### src/rtl/rs_mul_if.sv
// rs_mul_if: dispatch, CDB snoop and issue signals of the multiply reservation station.
//   slave  : the reservation station (consumes dispatch/CDB, drives issue + dp_rdy)
//   master : the environment (dispatch stage, CDB, multiply unit)
interface rs_mul_if #(
  parameter int TAG_WIDTH = 6,
  parameter int DATA_W    = 32
);
  logic                 i_flush;
  logic                 i_dp_vld;
  logic                 o_dp_rdy;
  logic                 i_dp_signed1;
  logic                 i_dp_signed2;
  logic                 i_dp_sel_high;
  logic [DATA_W-1:0]    i_dp_src1;
  logic                 i_dp_src1_vld;
  logic [TAG_WIDTH-1:0] i_dp_src1_tag;
  logic [DATA_W-1:0]    i_dp_src2;
  logic                 i_dp_src2_vld;
  logic [TAG_WIDTH-1:0] i_dp_src2_tag;
  logic [TAG_WIDTH-1:0] i_dp_dst_tag;
  logic                 i_cdb_vld;
  logic [TAG_WIDTH-1:0] i_cdb_tag;
  logic [DATA_W-1:0]    i_cdb_data;
  logic                 i_ex_accessable;
  logic                 o_is_vld;
  logic                 o_is_signed1;
  logic                 o_is_signed2;
  logic                 o_is_sel_high;
  logic [DATA_W-1:0]    o_is_src1;
  logic [DATA_W-1:0]    o_is_src2;
  logic [TAG_WIDTH-1:0] o_is_dst_tag;

  modport slave (
    input  i_flush, i_dp_vld, i_dp_signed1, i_dp_signed2, i_dp_sel_high,
           i_dp_src1, i_dp_src1_vld, i_dp_src1_tag,
           i_dp_src2, i_dp_src2_vld, i_dp_src2_tag, i_dp_dst_tag,
           i_cdb_vld, i_cdb_tag, i_cdb_data, i_ex_accessable,
    output o_dp_rdy, o_is_vld, o_is_signed1, o_is_signed2, o_is_sel_high,
           o_is_src1, o_is_src2, o_is_dst_tag
  );

  modport master (
    output i_flush, i_dp_vld, i_dp_signed1, i_dp_signed2, i_dp_sel_high,
           i_dp_src1, i_dp_src1_vld, i_dp_src1_tag,
           i_dp_src2, i_dp_src2_vld, i_dp_src2_tag, i_dp_dst_tag,
           i_cdb_vld, i_cdb_tag, i_cdb_data, i_ex_accessable,
    input  o_dp_rdy, o_is_vld, o_is_signed1, o_is_signed2, o_is_sel_high,
           o_is_src1, o_is_src2, o_is_dst_tag
  );
endinterface

### src/rtl/rs_mul.sv
// rs_mul: reservation station in front of the multiply unit.
//   Holds up to DEPTH dispatched multiply ops, snoops the CDB for missing
//   operands, and issues the oldest ready op when the unit is accessable.
// Ports:
//   clk, rst : clock, asynchronous active-high reset
//   bus      : rs_mul_if.slave (flush, dispatch, CDB, issue)
// Optional feature macro: RS_MUL_WAKEUP_BYPASS_EN
//   defined   -> an operand matching the live CDB counts as ready this cycle and
//                the issue mux forwards i_cdb_data (0-cycle wakeup-to-issue)
//   undefined -> readiness from registered state only (1-cycle wakeup-to-issue)
`ifndef RV32_DATA_WIDTH
`define RV32_DATA_WIDTH 32
`endif

module rs_mul #(
  parameter int DEPTH     = 4,
  parameter int TAG_WIDTH = 6
) (
  input  logic   clk,
  input  logic   rst,
  rs_mul_if.slave bus
);
  localparam int DW   = `RV32_DATA_WIDTH;
  localparam int IDXW = (DEPTH > 1) ? $clog2(DEPTH) : 1;

  typedef struct packed {
    logic                 s1;
    logic                 s2;
    logic                 sh;
    logic [DW-1:0]        a;
    logic                 a_rdy;
    logic [TAG_WIDTH-1:0] a_tag;
    logic [DW-1:0]        b;
    logic                 b_rdy;
    logic [TAG_WIDTH-1:0] b_tag;
    logic [TAG_WIDTH-1:0] dst;
  } ent_t;

  ent_t                        ent_q [DEPTH];
  ent_t                        ent_d [DEPTH];
  logic [DEPTH-1:0]            vld_q, vld_d;
  // older_q[j][i] = entry j was dispatched before entry i
  logic [DEPTH-1:0][DEPTH-1:0] older_q, older_d;

  logic [DEPTH-1:0] a_hit, b_hit, rdy, pick;
  logic [IDXW-1:0]  sel, free;
  logic             any_rdy, is_fire, dp_rdy, dp_fire;
  logic             dp_a_hit, dp_b_hit;
  ent_t             sel_e, new_e;

  // wakeup / readiness / oldest-ready selection
  always_comb begin
    a_hit = '0;
    b_hit = '0;
    rdy   = '0;
    pick  = '0;
    for (int i = 0; i < DEPTH; i++) begin
      a_hit[i] = bus.i_cdb_vld && (ent_q[i].a_tag == bus.i_cdb_tag);
      b_hit[i] = bus.i_cdb_vld && (ent_q[i].b_tag == bus.i_cdb_tag);
`ifdef RS_MUL_WAKEUP_BYPASS_EN
      rdy[i] = vld_q[i] && (ent_q[i].a_rdy || a_hit[i]) && (ent_q[i].b_rdy || b_hit[i]);
`else
      rdy[i] = vld_q[i] && ent_q[i].a_rdy && ent_q[i].b_rdy;
`endif
    end
    // an entry is picked when no other ready entry is older than it
    for (int i = 0; i < DEPTH; i++) begin
      logic blk;
      blk = 1'b0;
      for (int j = 0; j < DEPTH; j++)
        blk = blk | (rdy[j] & older_q[j][i]);
      pick[i] = rdy[i] & ~blk;
    end
  end

  always_comb begin
    sel  = '0;
    free = '0;
    for (int i = 0; i < DEPTH; i++)
      if (pick[i]) sel = IDXW'(i);
    for (int i = DEPTH-1; i >= 0; i--)
      if (!vld_q[i]) free = IDXW'(i);
  end

  assign any_rdy = |rdy;
  assign is_fire = any_rdy & bus.i_ex_accessable & ~bus.i_flush;
  assign dp_rdy  = ~&vld_q;
  assign dp_fire = bus.i_dp_vld & dp_rdy & ~bus.i_flush;
  assign sel_e   = ent_q[sel];

  // issue outputs: zero when nothing is ready
  always_comb begin
    bus.o_is_vld      = is_fire;
    bus.o_is_signed1  = any_rdy & sel_e.s1;
    bus.o_is_signed2  = any_rdy & sel_e.s2;
    bus.o_is_sel_high = any_rdy & sel_e.sh;
    bus.o_is_dst_tag  = any_rdy ? sel_e.dst : '0;
`ifdef RS_MUL_WAKEUP_BYPASS_EN
    bus.o_is_src1 = !any_rdy ? '0 : (sel_e.a_rdy ? sel_e.a : bus.i_cdb_data);
    bus.o_is_src2 = !any_rdy ? '0 : (sel_e.b_rdy ? sel_e.b : bus.i_cdb_data);
`else
    bus.o_is_src1 = any_rdy ? sel_e.a : '0;
    bus.o_is_src2 = any_rdy ? sel_e.b : '0;
`endif
  end
  assign bus.o_dp_rdy = dp_rdy;

  // incoming entry, capturing a matching broadcast in the dispatch cycle
  assign dp_a_hit = !bus.i_dp_src1_vld && bus.i_cdb_vld && (bus.i_dp_src1_tag == bus.i_cdb_tag);
  assign dp_b_hit = !bus.i_dp_src2_vld && bus.i_cdb_vld && (bus.i_dp_src2_tag == bus.i_cdb_tag);
  always_comb begin
    new_e.s1    = bus.i_dp_signed1;
    new_e.s2    = bus.i_dp_signed2;
    new_e.sh    = bus.i_dp_sel_high;
    new_e.a     = dp_a_hit ? bus.i_cdb_data : bus.i_dp_src1;
    new_e.a_rdy = bus.i_dp_src1_vld | dp_a_hit;
    new_e.a_tag = bus.i_dp_src1_tag;
    new_e.b     = dp_b_hit ? bus.i_cdb_data : bus.i_dp_src2;
    new_e.b_rdy = bus.i_dp_src2_vld | dp_b_hit;
    new_e.b_tag = bus.i_dp_src2_tag;
    new_e.dst   = bus.i_dp_dst_tag;
  end

  always_comb begin
    ent_d   = ent_q;
    vld_d   = vld_q;
    older_d = older_q;
    for (int i = 0; i < DEPTH; i++) begin
      if (vld_q[i] && !ent_q[i].a_rdy && a_hit[i]) begin
        ent_d[i].a     = bus.i_cdb_data;
        ent_d[i].a_rdy = 1'b1;
      end
      if (vld_q[i] && !ent_q[i].b_rdy && b_hit[i]) begin
        ent_d[i].b     = bus.i_cdb_data;
        ent_d[i].b_rdy = 1'b1;
      end
    end
    if (is_fire) vld_d[sel] = 1'b0;
    // free slot is never the issuing slot, so both updates coexist
    if (dp_fire) begin
      ent_d[free] = new_e;
      vld_d[free] = 1'b1;
      for (int j = 0; j < DEPTH; j++) begin
        older_d[j][free] = vld_q[j];
        older_d[free][j] = 1'b0;
      end
    end
    if (bus.i_flush) vld_d = '0;
  end

  always_ff @(posedge clk or posedge rst) begin
    if (rst) begin
      vld_q   <= '0;
      older_q <= '0;
      for (int i = 0; i < DEPTH; i++) ent_q[i] <= '0;
    end else begin
      vld_q   <= vld_d;
      older_q <= older_d;
      for (int i = 0; i < DEPTH; i++) ent_q[i] <= ent_d[i];
    end
  end
endmodule

### src/flat_wrapper.sv
// flat-port wrapper written by rule: the top's interface ports become plain ports
module rs_mul_flat 
#(
  parameter int DEPTH     = 4,
  parameter int TAG_WIDTH = 6
)
  (clk, rst, bus_i_flush, bus_i_dp_vld, bus_i_dp_signed1, bus_i_dp_signed2, bus_i_dp_sel_high, bus_i_dp_src1, bus_i_dp_src1_vld, bus_i_dp_src1_tag, bus_i_dp_src2, bus_i_dp_src2_vld, bus_i_dp_src2_tag, bus_i_dp_dst_tag, bus_i_cdb_vld, bus_i_cdb_tag, bus_i_cdb_data, bus_i_ex_accessable, bus_o_dp_rdy, bus_o_is_vld, bus_o_is_signed1, bus_o_is_signed2, bus_o_is_sel_high, bus_o_is_src1, bus_o_is_src2, bus_o_is_dst_tag);
  rs_mul_if #(.TAG_WIDTH(TAG_WIDTH), .DATA_W((32))) bus_i ();
  input  logic clk;
  input  logic rst;
  input wire logic [$bits(bus_i.i_flush)-1:0] bus_i_flush;
  input wire logic [$bits(bus_i.i_dp_vld)-1:0] bus_i_dp_vld;
  input wire logic [$bits(bus_i.i_dp_signed1)-1:0] bus_i_dp_signed1;
  input wire logic [$bits(bus_i.i_dp_signed2)-1:0] bus_i_dp_signed2;
  input wire logic [$bits(bus_i.i_dp_sel_high)-1:0] bus_i_dp_sel_high;
  input wire logic [$bits(bus_i.i_dp_src1)-1:0] bus_i_dp_src1;
  input wire logic [$bits(bus_i.i_dp_src1_vld)-1:0] bus_i_dp_src1_vld;
  input wire logic [$bits(bus_i.i_dp_src1_tag)-1:0] bus_i_dp_src1_tag;
  input wire logic [$bits(bus_i.i_dp_src2)-1:0] bus_i_dp_src2;
  input wire logic [$bits(bus_i.i_dp_src2_vld)-1:0] bus_i_dp_src2_vld;
  input wire logic [$bits(bus_i.i_dp_src2_tag)-1:0] bus_i_dp_src2_tag;
  input wire logic [$bits(bus_i.i_dp_dst_tag)-1:0] bus_i_dp_dst_tag;
  input wire logic [$bits(bus_i.i_cdb_vld)-1:0] bus_i_cdb_vld;
  input wire logic [$bits(bus_i.i_cdb_tag)-1:0] bus_i_cdb_tag;
  input wire logic [$bits(bus_i.i_cdb_data)-1:0] bus_i_cdb_data;
  input wire logic [$bits(bus_i.i_ex_accessable)-1:0] bus_i_ex_accessable;
  output wire logic [$bits(bus_i.o_dp_rdy)-1:0] bus_o_dp_rdy;
  output wire logic [$bits(bus_i.o_is_vld)-1:0] bus_o_is_vld;
  output wire logic [$bits(bus_i.o_is_signed1)-1:0] bus_o_is_signed1;
  output wire logic [$bits(bus_i.o_is_signed2)-1:0] bus_o_is_signed2;
  output wire logic [$bits(bus_i.o_is_sel_high)-1:0] bus_o_is_sel_high;
  output wire logic [$bits(bus_i.o_is_src1)-1:0] bus_o_is_src1;
  output wire logic [$bits(bus_i.o_is_src2)-1:0] bus_o_is_src2;
  output wire logic [$bits(bus_i.o_is_dst_tag)-1:0] bus_o_is_dst_tag;
  assign bus_i.i_flush = bus_i_flush;
  assign bus_i.i_dp_vld = bus_i_dp_vld;
  assign bus_i.i_dp_signed1 = bus_i_dp_signed1;
  assign bus_i.i_dp_signed2 = bus_i_dp_signed2;
  assign bus_i.i_dp_sel_high = bus_i_dp_sel_high;
  assign bus_i.i_dp_src1 = bus_i_dp_src1;
  assign bus_i.i_dp_src1_vld = bus_i_dp_src1_vld;
  assign bus_i.i_dp_src1_tag = bus_i_dp_src1_tag;
  assign bus_i.i_dp_src2 = bus_i_dp_src2;
  assign bus_i.i_dp_src2_vld = bus_i_dp_src2_vld;
  assign bus_i.i_dp_src2_tag = bus_i_dp_src2_tag;
  assign bus_i.i_dp_dst_tag = bus_i_dp_dst_tag;
  assign bus_i.i_cdb_vld = bus_i_cdb_vld;
  assign bus_i.i_cdb_tag = bus_i_cdb_tag;
  assign bus_i.i_cdb_data = bus_i_cdb_data;
  assign bus_i.i_ex_accessable = bus_i_ex_accessable;
  assign bus_o_dp_rdy = bus_i.o_dp_rdy;
  assign bus_o_is_vld = bus_i.o_is_vld;
  assign bus_o_is_signed1 = bus_i.o_is_signed1;
  assign bus_o_is_signed2 = bus_i.o_is_signed2;
  assign bus_o_is_sel_high = bus_i.o_is_sel_high;
  assign bus_o_is_src1 = bus_i.o_is_src1;
  assign bus_o_is_src2 = bus_i.o_is_src2;
  assign bus_o_is_dst_tag = bus_i.o_is_dst_tag;
  rs_mul #(.DEPTH(DEPTH), .TAG_WIDTH(TAG_WIDTH)) u_core (.clk(clk), .rst(rst), .bus(bus_i));
endmodule
### config.mk
export PLATFORM = asap7
export DESIGN_NAME = rs_mul_flat
export DESIGN_NICKNAME = d
export VERILOG_FILES = /design/src/rtl/rs_mul_if.sv /design/src/rtl/rs_mul.sv /design/src/flat_wrapper.sv
export SDC_FILE = /design/constraint.sdc
export NUM_CORES = 1
export LEC_CHECK = 0
export BUFFER_PORTS_ARGS = -buffer_cell BUFx3_ASAP7_75t_R
export CAP_MARGIN = 10
export CELL_PAD_IN_SITES_DETAIL_PLACEMENT = 1
export CELL_PAD_IN_SITES_GLOBAL_PLACEMENT = 1
export CORE_MARGIN = 2
export CORE_UTILIZATION = 37
export CORNER = TC
export DETAILED_ROUTE_END_ITERATION = 10
export PLACE_DENSITY_LB_ADDON = 0.1
export SLEW_MARGIN = 5
export SYNTH_ARGS = -nofsm -noshare
export SYNTH_HDL_FRONTEND = slang
export SYNTH_SLANG_ARGS = --single-unit
### constraint.sdc
# times in ps, capacitances in fF
create_clock -name clk -period 1130 [get_ports clk]
set_clock_uncertainty 5 [all_clocks]
set_input_delay 169.5 -clock clk [delete_from_list [all_inputs] [get_ports clk]]
set_output_delay 169.5 -clock clk [all_outputs]
set_load 2 [all_outputs]
==> results of run 1 <==
## placed cells by master, fill, tap and decap left out, drive strengths merged, types with 3 or more instances in the layout
cell,instances
INV,296
DFFASRHQN,364
AND3,18
AND5,8
OR4,8
XOR2,48
AND2,131
OR2,30
OA21,93
AO222,160
TIEHI,364
BUF,268
OR3,10
NAND2,73
AND4,14
XNOR2,12
NOR2,54
AOI21,8
AO21,145
NOR3,4
AO32,74
OAI21,10
NAND3,3
AO221,96
## synth_stat cells, types with 2 or more instances
cell type | count | area [µm²]
BUFx2 | 77 | 5.61
BUFx4f | 4 | 0.467
NAND3x1 | 3 | 0.481
AO33x2 | 2 | 0.292
OA21x2 | 93 | 9.49
OR3x1 | 10 | 0.875
NOR2x1 | 51 | 4.46
BUFx3 | 60 | 5.25
XNOR2x2 | 12 | 1.92
AO222x2 | 160 | 28.0
DFFASRHQNx1 | 364 | 138
AND2x4 | 3 | 0.437
NOR3x1 | 4 | 0.642
OR5x1 | 2 | 0.233
OR4x1 | 8 | 0.816
AO32x1 | 73 | 8.51
AND3x1 | 17 | 1.49
AO221x2 | 30 | 4.81
AO221x1 | 66 | 9.62
XOR2x1 | 5 | 0.875
OAI21x1 | 10 | 1.17
INVx1 | 290 | 12.7
AOI21x1 | 8 | 0.933
AND5x2 | 3 | 0.875
AO21x1 | 135 | 11.8
NOR2x2 | 3 | 0.437
AND4x1 | 13 | 1.33
OA211x2 | 2 | 0.233
AO21x2 | 10 | 1.02
AND2x2 | 128 | 11.2
NAND2x1 | 73 | 6.39
XOR2x2 | 43 | 6.90
OR2x2 | 30 | 2.62
BUFx6f | 9 | 1.31
AOI22x1 | 2 | 0.292
AND5x1 | 5 | 0.583
## registers in the layout, summed over array words and instances, names as in the netlist
name,cells
u_core.vld_q,4
u_core.older_q,12
u_core.ent_q,348
## worst max-delay path: stages (launching register included)
cell and delay, ps:
DFFASRHQNx1 98, OR4x1 36, AND5x2 66, BUFx3 67
NOR2x1 130, BUFx3 69, AO32x1 61, AO21x2 26
BUFx3 21
## power breakdown
group | switching, mW | total, mW | internal, mW
logic | 0.128 | 0.258 | 0.131
registers | 0.0299 | 0.424 | 0.394
clock network | 0.143 | 0.306 | 0.163
total | 0.300 | 0.989 | 0.688
## stage by stage
step,std cells,util,hold WS [ps],instance area (µm²)
floorplan,2177,-,49.8,299
global placement,2512,0.418,52.1,314
detailed placement,2512,0.418,53.2,314
CTS,2553,0.430,52.7,324
global route,2554,0.431,56.5,324
finish,2554,0.431,53.4,324
## worst paths after layout
path	end	slack, ps	cells past startpoint
setup reg to reg	u_core.ent_q[238]	584	7
setup / recovery	bus_o_is_src1[1]	195	8
hold / removal	u_core.older_q[11]	53	1
min in group asynchronous	u_core.ent_q[134]	76	2
hold reg to reg	u_core.older_q[11]	53	1
max in group asynchronous	u_core.ent_q[290]	756	4
## layer usage
| layer | up-vias | GRT usage |
|---|---|---|
| M1 | 7123 | - |
| M2 | 13000 | 0.252 |
| M3 | 1747 | 0.209 |
| M4 | 186 | 0.0324 |
| M5 | 0 | 0.0202 |
| M6 | 0 | 0 |
| M7 | - | 0 |
## kinds of logic (layout without fill, tap and decap cells)
logic type             count (synthesis)  after routing  share of synthesized area
AO/OA/AOI/OAI                        594            594                      0.271
XOR/XNOR                              60             60                     0.0343
buffers and inverters                440            564                     0.0895
flip-flops                           364            364                      0.488
other                                  1            364                   0.000155
AND/OR/NAND/NOR                      355            355                      0.117
## cell type report
cell class,instances,share of cell area
multi-input combinational,1009,0.369
tie,364,0.0491
tap,253,0.0228
sequential,364,0.426
timing repair buffer,233,0.0647
clock buffer,35,0.0271
inverter,290,0.0396
clock inverter,6,0.00167
==> qor.txt, run 1 <==
status -> finished clean
clock buffer depth -> 3
final setup vio count -> 0
IO Pins -> 206
Clock transition at path regs -> 17 ps
Critical Path End Type -> primary output
WL M4 -> 1110 µm
DIE WIDTH -> 31.7 µm
M3 WL post-DR -> 4300 µm
total core area -> 752 µm²
DRC viols -> 0
Sink Count -> 364
final worst slack -> 195 ps
measured slew at the worst slew-check pin -> 295 ps
Final HPWL DP -> 5760 µm
static leakage power -> 236 nW
critical path class -> register to primary output
Avg WL per Cell -> 3.57 µm
GP Congestion -> 0.570
final wirelength -> 9110 µm
post-synthesis cell area -> 283 µm²
share of cells above drive strength 1 -> 0.348
Routed Antenna Nets -> 0
HP Class -> register to register
port buffer count -> 205
storage element area -> 138 µm²
highest metal used -> M5
register area share after synthesis -> 0.488
worst r2r src -> u_core.vld_q[0]
Starting Density -> 0.376
CTS HTree Levels -> 1
Vias -> 22000
Setup crit start -> u_core.vld_q[1]
worst hold start -> u_core.older_q[11]
CTS hold repair buffers -> 0
Iteration-0 DRC Markers -> 711
Max-Cap Viols -> 0
RSZ-0062 raised after global routing -> no
Rel. slew slack -> 0.0784
Worst-Skew Late Latency -> 99 ps
die height -> 31.7 µm
top_reg_cell synth -> DFFASRHQNx1
number of global-route vias before repair -> 19500
FP Rows -> 101
Fillers -> 4486
CTS Buf Count -> 23
Worst EP required -> 956 ps
Peak VDD IR -> 1.31 mV
Fmax -> 1.07 GHz
WL M2 -> 3410 µm
Unique masters post-synth -> 42
Synth Register Bits -> 364
Multi-input gate area -> 120 µm²
Die ar. -> 1000 µm²
total grt overflow -> 0
GRT Resource Usage Total -> 0.105
post-cts resize count -> 0
Power, Total -> 0.989 mW
Yosys Warn Count -> 1
Area Growth Syn to Fin -> 14.5%
worst path arrival time -> 761 ps
Post-Route Setup TNS -> 0 ps
crit-path max FO -> 62
final count of hold timing violations -> 0
ANT cells -> 0
Synth async-reset ratio -> 1.00
Tcrit/Tclk final -> 0.828
DR pass1 iterations -> 5
Mean Syn Cell Area -> 0.156 µm²
Final Slew Violations -> 0
TritonCTS clock tree -> built
pin count of the biggest net entering global routing -> 118
vias per inst -> 8.63
Pwr Density -> 3050 nW/µm²
Tmin final -> 935 ps
setup bufs post-CTS -> 0
Post-Syn Instances -> 1814
Nets -> 2416
first-pass GRT wire length -> 13000 µm
Setup crit start kind -> register
Root Driver -> BUFx8
pre-CTS setup slack -> 345 ps
No activity file was read; power rests on OpenSTA's default activity.
==> run 2: changes to the inputs <==
--- a/config.mk
+++ b/config.mk
@@ -5,6 +5,7 @@
 export SDC_FILE = /design/constraint.sdc
 export NUM_CORES = 1
 export LEC_CHECK = 0
+export ABC_AREA = 1
 export BUFFER_PORTS_ARGS = -buffer_cell BUFx3_ASAP7_75t_R
 export CAP_MARGIN = 10
 export CELL_PAD_IN_SITES_DETAIL_PLACEMENT = 1
==> constraint.sdc (replaced) <==
# times in ps, capacitances in fF
create_clock -name clk -period 790 [get_ports clk]
set_clock_uncertainty 5 [all_clocks]
set_input_delay 118.5 -clock clk [delete_from_list [all_inputs] [get_ports clk]]
set_output_delay 118.5 -clock clk [all_outputs]
set_load 2 [all_outputs]
==> run 2 against run 1 <==
  * First-iteration DRC count is 36% lower
  * Non-clock buffer count is 26 higher
  * Wire length is 45% higher
  * Via count is 36% higher
  * Critical path type unchanged
  * Critical endpoint is now bus_o_is_src1[5]
  * Highest routed layer is now M7
==> qor.txt, run 2 <==
DR pass1 iterations -> 4
crit-path most repeated cell -> NAND2x2
static leakage power -> 317 nW
Synth async-reset ratio -> 1.00
TritonCTS clock tree -> built
Vias -> 30100
reg-to-reg slack, setup -> 284 ps
CP cell instances -> NOR2x2 > NAND3x1 > AND2x4 > NAND2x2 > NAND2x2 > BUFx10 > NAND2x1 > OAI21x1 > AOI21x1 > BUFx3
top post-synthesis cells by area -> DFFASRHQNx1, OAI21x1, NAND2x1, NOR2x1, NAND3x1
top_reg_cell synth -> DFFASRHQNx1
Sink Count -> 364
Max stage delay on crit path -> 91 ps
Avg WL per Cell -> 3.44 µm
Setup crit start kind -> register
Tmin final -> 691 ps
Area Growth Syn to Fin -> 7.90%
post-synthesis cell area -> 420 µm²
most frequent cells in the layout -> OAI21x1, INVx1, DFFASRHQNx1, TIEHIx1, NAND2x1
crit path buf inv count -> 2
Routed Antenna Nets -> 0
measured slew at the worst slew-check pin -> 309 ps
IO Pins -> 206
Post-Syn Instances -> 3105
area share of the largest cell type after synthesis -> 0.328
Final Slew Violations -> 0
number of global-route vias before repair -> 27600
Final HPWL DP -> 8120 µm
final setup vio count -> 0
Critical Path End Type -> primary output
GP Congestion -> 0.555
crit-path max FO -> 32
Post-synth top cells -> OAI21x1, INVx1, DFFASRHQNx1
Worst EP required -> 667 ps
vias per inst -> 7.83
final count of hold timing violations -> 0
Nets -> 3643
HP Class -> input pin to async pin
worst r2r src -> u_core.vld_q[2]
biggest regs -> u_core.ent_q (348), u_core.older_q (12), u_core.vld_q (4)
Clock transition at path regs -> 18 ps
Power, Total -> 1.78 mW
Peak VDD IR -> 2.04 mV
CP max stage cell -> DFFASRHQNx1
DRC viols -> 0
register area share after synthesis -> 0.328
CP delay by family, top -> simple AND/OR/NAND/NOR gates
Iteration-0 DRC Markers -> 454
Pwr Density -> 3930 nW/µm²
reg2reg end -> u_core.ent_q[143]
first-pass GRT wire length -> 18800 µm
DIE WIDTH -> 37.7 µm
status -> finished clean
Unique masters post-synth -> 40
total core area -> 1130 µm²
clock buffer depth -> 3
Die ar. -> 1420 µm²
port buffer count -> 205
post-cts resize count -> 0
GRT Resource Usage Total -> 0.109
Starting Density -> 0.373
most numerous cell in the Yosys netlist -> OAI21x1
Post-Route Setup TNS -> 0 ps
Worst-Skew Late Latency -> 102 ps
RSZ-0062 raised after global routing -> no
worst path arrival time -> 568 ps
critical path class -> register to primary output
ANT cells -> 0
FF-to-FF path depth -> 9
CTS HTree Levels -> 1
Root Driver -> BUFx8
Mean Syn Cell Area -> 0.135 µm²
FP Rows -> 124
CTS hold repair buffers -> 0
share of cells above drive strength 1 -> 0.155
Rel. slew slack -> 0.0351
CTS Buf Count -> 24
Tcrit/Tclk final -> 0.875
largest register by flop count -> u_core.ent_q
most common cell after layout, fill and taps aside -> OAI21x1
die height -> 37.7 µm
Yosys Warn Count -> 1
pin count of the biggest net entering global routing -> 112
Max-Cap Viols -> 0
total grt overflow -> 0
final wirelength -> 13200 µm
largest area contributor in the netlist -> DFFASRHQNx1
max reg flops -> 348
setup bufs post-CTS -> 0
Fmax -> 1.45 GHz
Synth Register Bits -> 364
run 2: cell types whose count changed after synthesis, moves of 73 or more:
cell	change
OAI21x1	+462
NAND2x1	+288
NOR2x1	+269
AOI21x1	+166
AO222x2	-160
NAND3x1	+139
NOR3x1	+137
INVx1	+131
OA21x2	-83
AO32x1	-73
run 2: worst max path at each step:
stage | from | to | slack, ps | depth (start not counted)
after floorplan | rst | u_core.ent_q[0] | 168 | 1
after global routing | u_core.vld_q[2] | bus_o_is_src2[5] | 74 | 10
after global placement | u_core.vld_q[2] | bus_o_is_src2[14] | 219 | 10
final | u_core.vld_q[2] | bus_o_is_src1[5] | 99 | 10
after detailed placement | u_core.vld_q[2] | bus_o_is_src1[31] | 212 | 10
after CTS | u_core.vld_q[2] | bus_o_is_src1[31] | 95 | 10
run 2: cell families after synthesis:
family | synth area share
buffers and inverters | 0.109
AO/OA/AOI/OAI | 0.226
AND/OR/NAND/NOR | 0.313
flip-flops | 0.328
other | 0.000104
XOR/XNOR | 0.0237
run 2: cell type report:
class | instances | area [µm²]
clock buffers | 35 | 9.24
clock inverters | 9 | 0.787
fillers | 6920 | 673
inverters | 427 | 18.9
multi-input cells | 2072 | 237
flip-flops and latches | 364 | 138
well taps | 311 | 9.07
tie cells | 364 | 15.9
repair buffers | 259 | 25.0
run 2: per-stage QoR:
| stage | instance area (µm²) | cells | util | setup slack (ps) | hold WS [ps] |
|---|---|---|---|---|---|
| after detailed placement | 443 | 3795 | 0.393 | 212 | 54.0 |
| after CTS | 453 | 3839 | 0.402 | 95.1 | 18.6 |
| after global routing | 454 | 3841 | 0.403 | 74.1 | 15.9 |
| after floorplan | 436 | 3468 | - | 168 | 51.4 |
| after global placement | 443 | 3795 | 0.393 | 219 | 53.9 |
| final | 454 | 3841 | 0.403 | 98.8 | 17.9 |
run 2: per-layer routing:
layer  vias to the layer above  global-route usage  wire length (µm)
M7                           -            0.000349                 4
M6                           2                   0                 0
M5                           2              0.0141               246
M4                         176              0.0199              1000
M3                        1522               0.231              6650
M2                       18100               0.261              5310
M1                       10300                   -                 -
run 2: where the power goes:
group          switching, mW  internal, mW
Clock                  0.223         0.249
Sequential            0.0664         0.607
Combinational          0.408         0.229
Total                  0.697          1.08
==> run 3: changes to the inputs <==
--- a/config.mk
+++ b/config.mk
@@ -14,6 +14,7 @@
 export CORE_UTILIZATION = 37
 export CORNER = TC
 export DETAILED_ROUTE_END_ITERATION = 10
+export MAX_ROUTING_LAYER = M5
 export PLACE_DENSITY_LB_ADDON = 0.1
 export SLEW_MARGIN = 5
 export SYNTH_ARGS = -nofsm -noshare
==> run 3 against run 2 <==
  * Non-clock buffer count is 2 lower
  * Utilization hardly changed
  * Clock power hardly changed
  * Die area stayed put
  * Count of clock-buffer cells in the layout is 3 higher
  * Combinational power hardly changed
  * Critical endpoint is now bus_o_is_src1[4]
  * Largest power group unchanged
==> qor.txt, run 3 (same netlist as run 2, synthesis figures left out) <==
final std cells w/o fill -> 3839
DRC viols -> 0
Peak VDD IR -> 2.06 mV
WL M2 -> 5450 µm
HP Class -> input pin to async pin
most common cell after layout, fill and taps aside -> OAI21x1
sequential power share -> 0.378
GP Congestion -> 0.610
Vias -> 29700
Clock transition at path regs -> 17 ps
RSZ-0062 raised after global routing -> no
critical path capture point -> bus_o_is_src1[4]
max reg flops -> 348
Die ar. -> 1420 µm²
Nets -> 3641
worst path arrival time -> 571 ps
Max-Cap Viols -> 0
Post-Route Setup TNS -> 0 ps
FP Rows -> 124
final wirelength -> 13200 µm
ANT cells -> 0
biggest regs -> u_core.ent_q (348), u_core.older_q (12), u_core.vld_q (4)
WL M4 -> 937 µm
IO Pins -> 206
Worst-Skew Late Latency -> 104 ps
total grt overflow -> 0
internal power -> 1.09 mW
DIE WIDTH -> 37.7 µm
CTS Buf Count -> 24
pin count of the biggest net entering global routing -> 112
reg-to-reg slack, setup -> 285 ps
total core area -> 1130 µm²
Fillers -> 6890
Avg WL per Cell -> 3.44 µm
final setup vio count -> 0
Final Slew Violations -> 0
Rel. slew slack -> 0.00519
Area Growth Syn to Fin -> 7.80%
die height -> 37.7 µm
Power, Total -> 1.78 mW
share of cells above drive strength 1 -> 0.155
critical path class -> register to primary output
Iteration-0 DRC Markers -> 464
worst r2r src -> u_core.vld_q[2]
Routed Antenna Nets -> 0
number of global-route vias before repair -> 27300
status -> finished clean
Root Driver -> BUFx8
TritonCTS clock tree -> built
M3 WL post-DR -> 6530 µm
measured slew at the worst slew-check pin -> 318 ps
first-pass GRT wire length -> 18800 µm
Setup crit start kind -> register
most frequent cells in the layout -> OAI21x1, INVx1, DFFASRHQNx1, TIEHIx1, NAND2x1
post-cts resize count -> 0
final count of hold timing violations -> 0
static leakage power -> 316 nW
clock buffer depth -> 3
GRT Resource Usage Total -> 0.141
reg2reg end -> u_core.ent_q[141]
Final HPWL DP -> 8110 µm
DR pass1 iterations -> 5
largest register by flop count -> u_core.ent_q
port buffer count -> 205
Fmax -> 1.44 GHz
setup bufs post-CTS -> 0
Sw Pwr -> 0.693 mW
Starting Density -> 0.373
Setup crit start -> u_core.vld_q[2]
Tcrit/Tclk final -> 0.879
FF-to-FF path depth -> 9
CTS HTree Levels -> 1
Worst EP required -> 667 ps
Critical Path End Type -> primary output
dpl cells -> 3794
crit-path max FO -> 32
part of the power in combinational logic -> 0.357
CTS hold repair buffers -> 0
Pwr Density -> 3930 nW/µm²
Clk pwr share -> 0.265
Net Sw Frac -> 0.389
Sink Count -> 364
Tmin final -> 694 ps
vias per inst -> 7.74
[run 3: cell count changes in the layout (fill, tap and decap cells not counted), sizes merged]
cell / change
BUF: +1
INV: -3
[run 3: per-layer routing]
metal  GRT usage  part of all wire  vias up
M7             -                 0        -
M6             -                 0        0
M5        0.0150             0.021        0
M4        0.0202             0.071      185
M3         0.226              0.50     1433
M2         0.264              0.41    17800
M1             -                 -    10300
[run 3: area by class of cell]
class	instances	area [µm²]	area share
multi-input combinational	2072	237	0.522
sequential	364	138	0.304
timing repair buffer	257	24.5	0.0541
inverter	427	18.9	0.0418
tie	364	15.9	0.0351
clock buffer	38	9.54	0.0210
tap	311	9.07	0.0200
clock inverter	6	0.539	0.00119
[run 3: critical path, cell delays in order (launching register included)]
cell	delay (ps)
DFFASRHQNx1	90
NOR2x2	33
NAND3x1	27
AND2x4	49
NAND2x2	26
NAND2x2	74
BUFx10	63
NAND2x1	21
OAI21x1	13
AOI21x1	17
BUFx3	29
[run 3: how the worst min path moves through the flow]
stage	startpoint	to	slack, ps
floorplan	u_core.older_q[9]	u_core.older_q[9]	51
global route	rst	u_core.ent_q[48]	19
global placement	u_core.older_q[9]	u_core.older_q[9]	53
CTS	rst	u_core.ent_q[48]	22
detailed placement	u_core.older_q[9]	u_core.older_q[9]	55
finish	rst	u_core.ent_q[48]	20
[run 3: power by group through the flow]
stage          registers, mW  logic [mW]  clock network (mW)
2_1_floorplan          0.680       0.530                   0
3_3_place_gp           0.682       0.631                   0
3_5_place_dp           0.685       0.636                   0
4_1_cts                0.674       0.638               0.478
5_1_grt                0.679       0.672               0.494
6_report               0.673       0.637               0.472
[run 3: per-stage QoR]
step	util	area (µm²)	worst slack, ps	hold slack, ps
2_1_floorplan	-	436	168	51.4
3_3_place_gp	0.393	443	217	53.4
3_5_place_dp	0.393	443	206	55.0
4_1_cts	0.402	453	95.5	21.9
5_1_grt	0.402	453	67.1	19.1
6_report	0.402	453	95.5	20.0
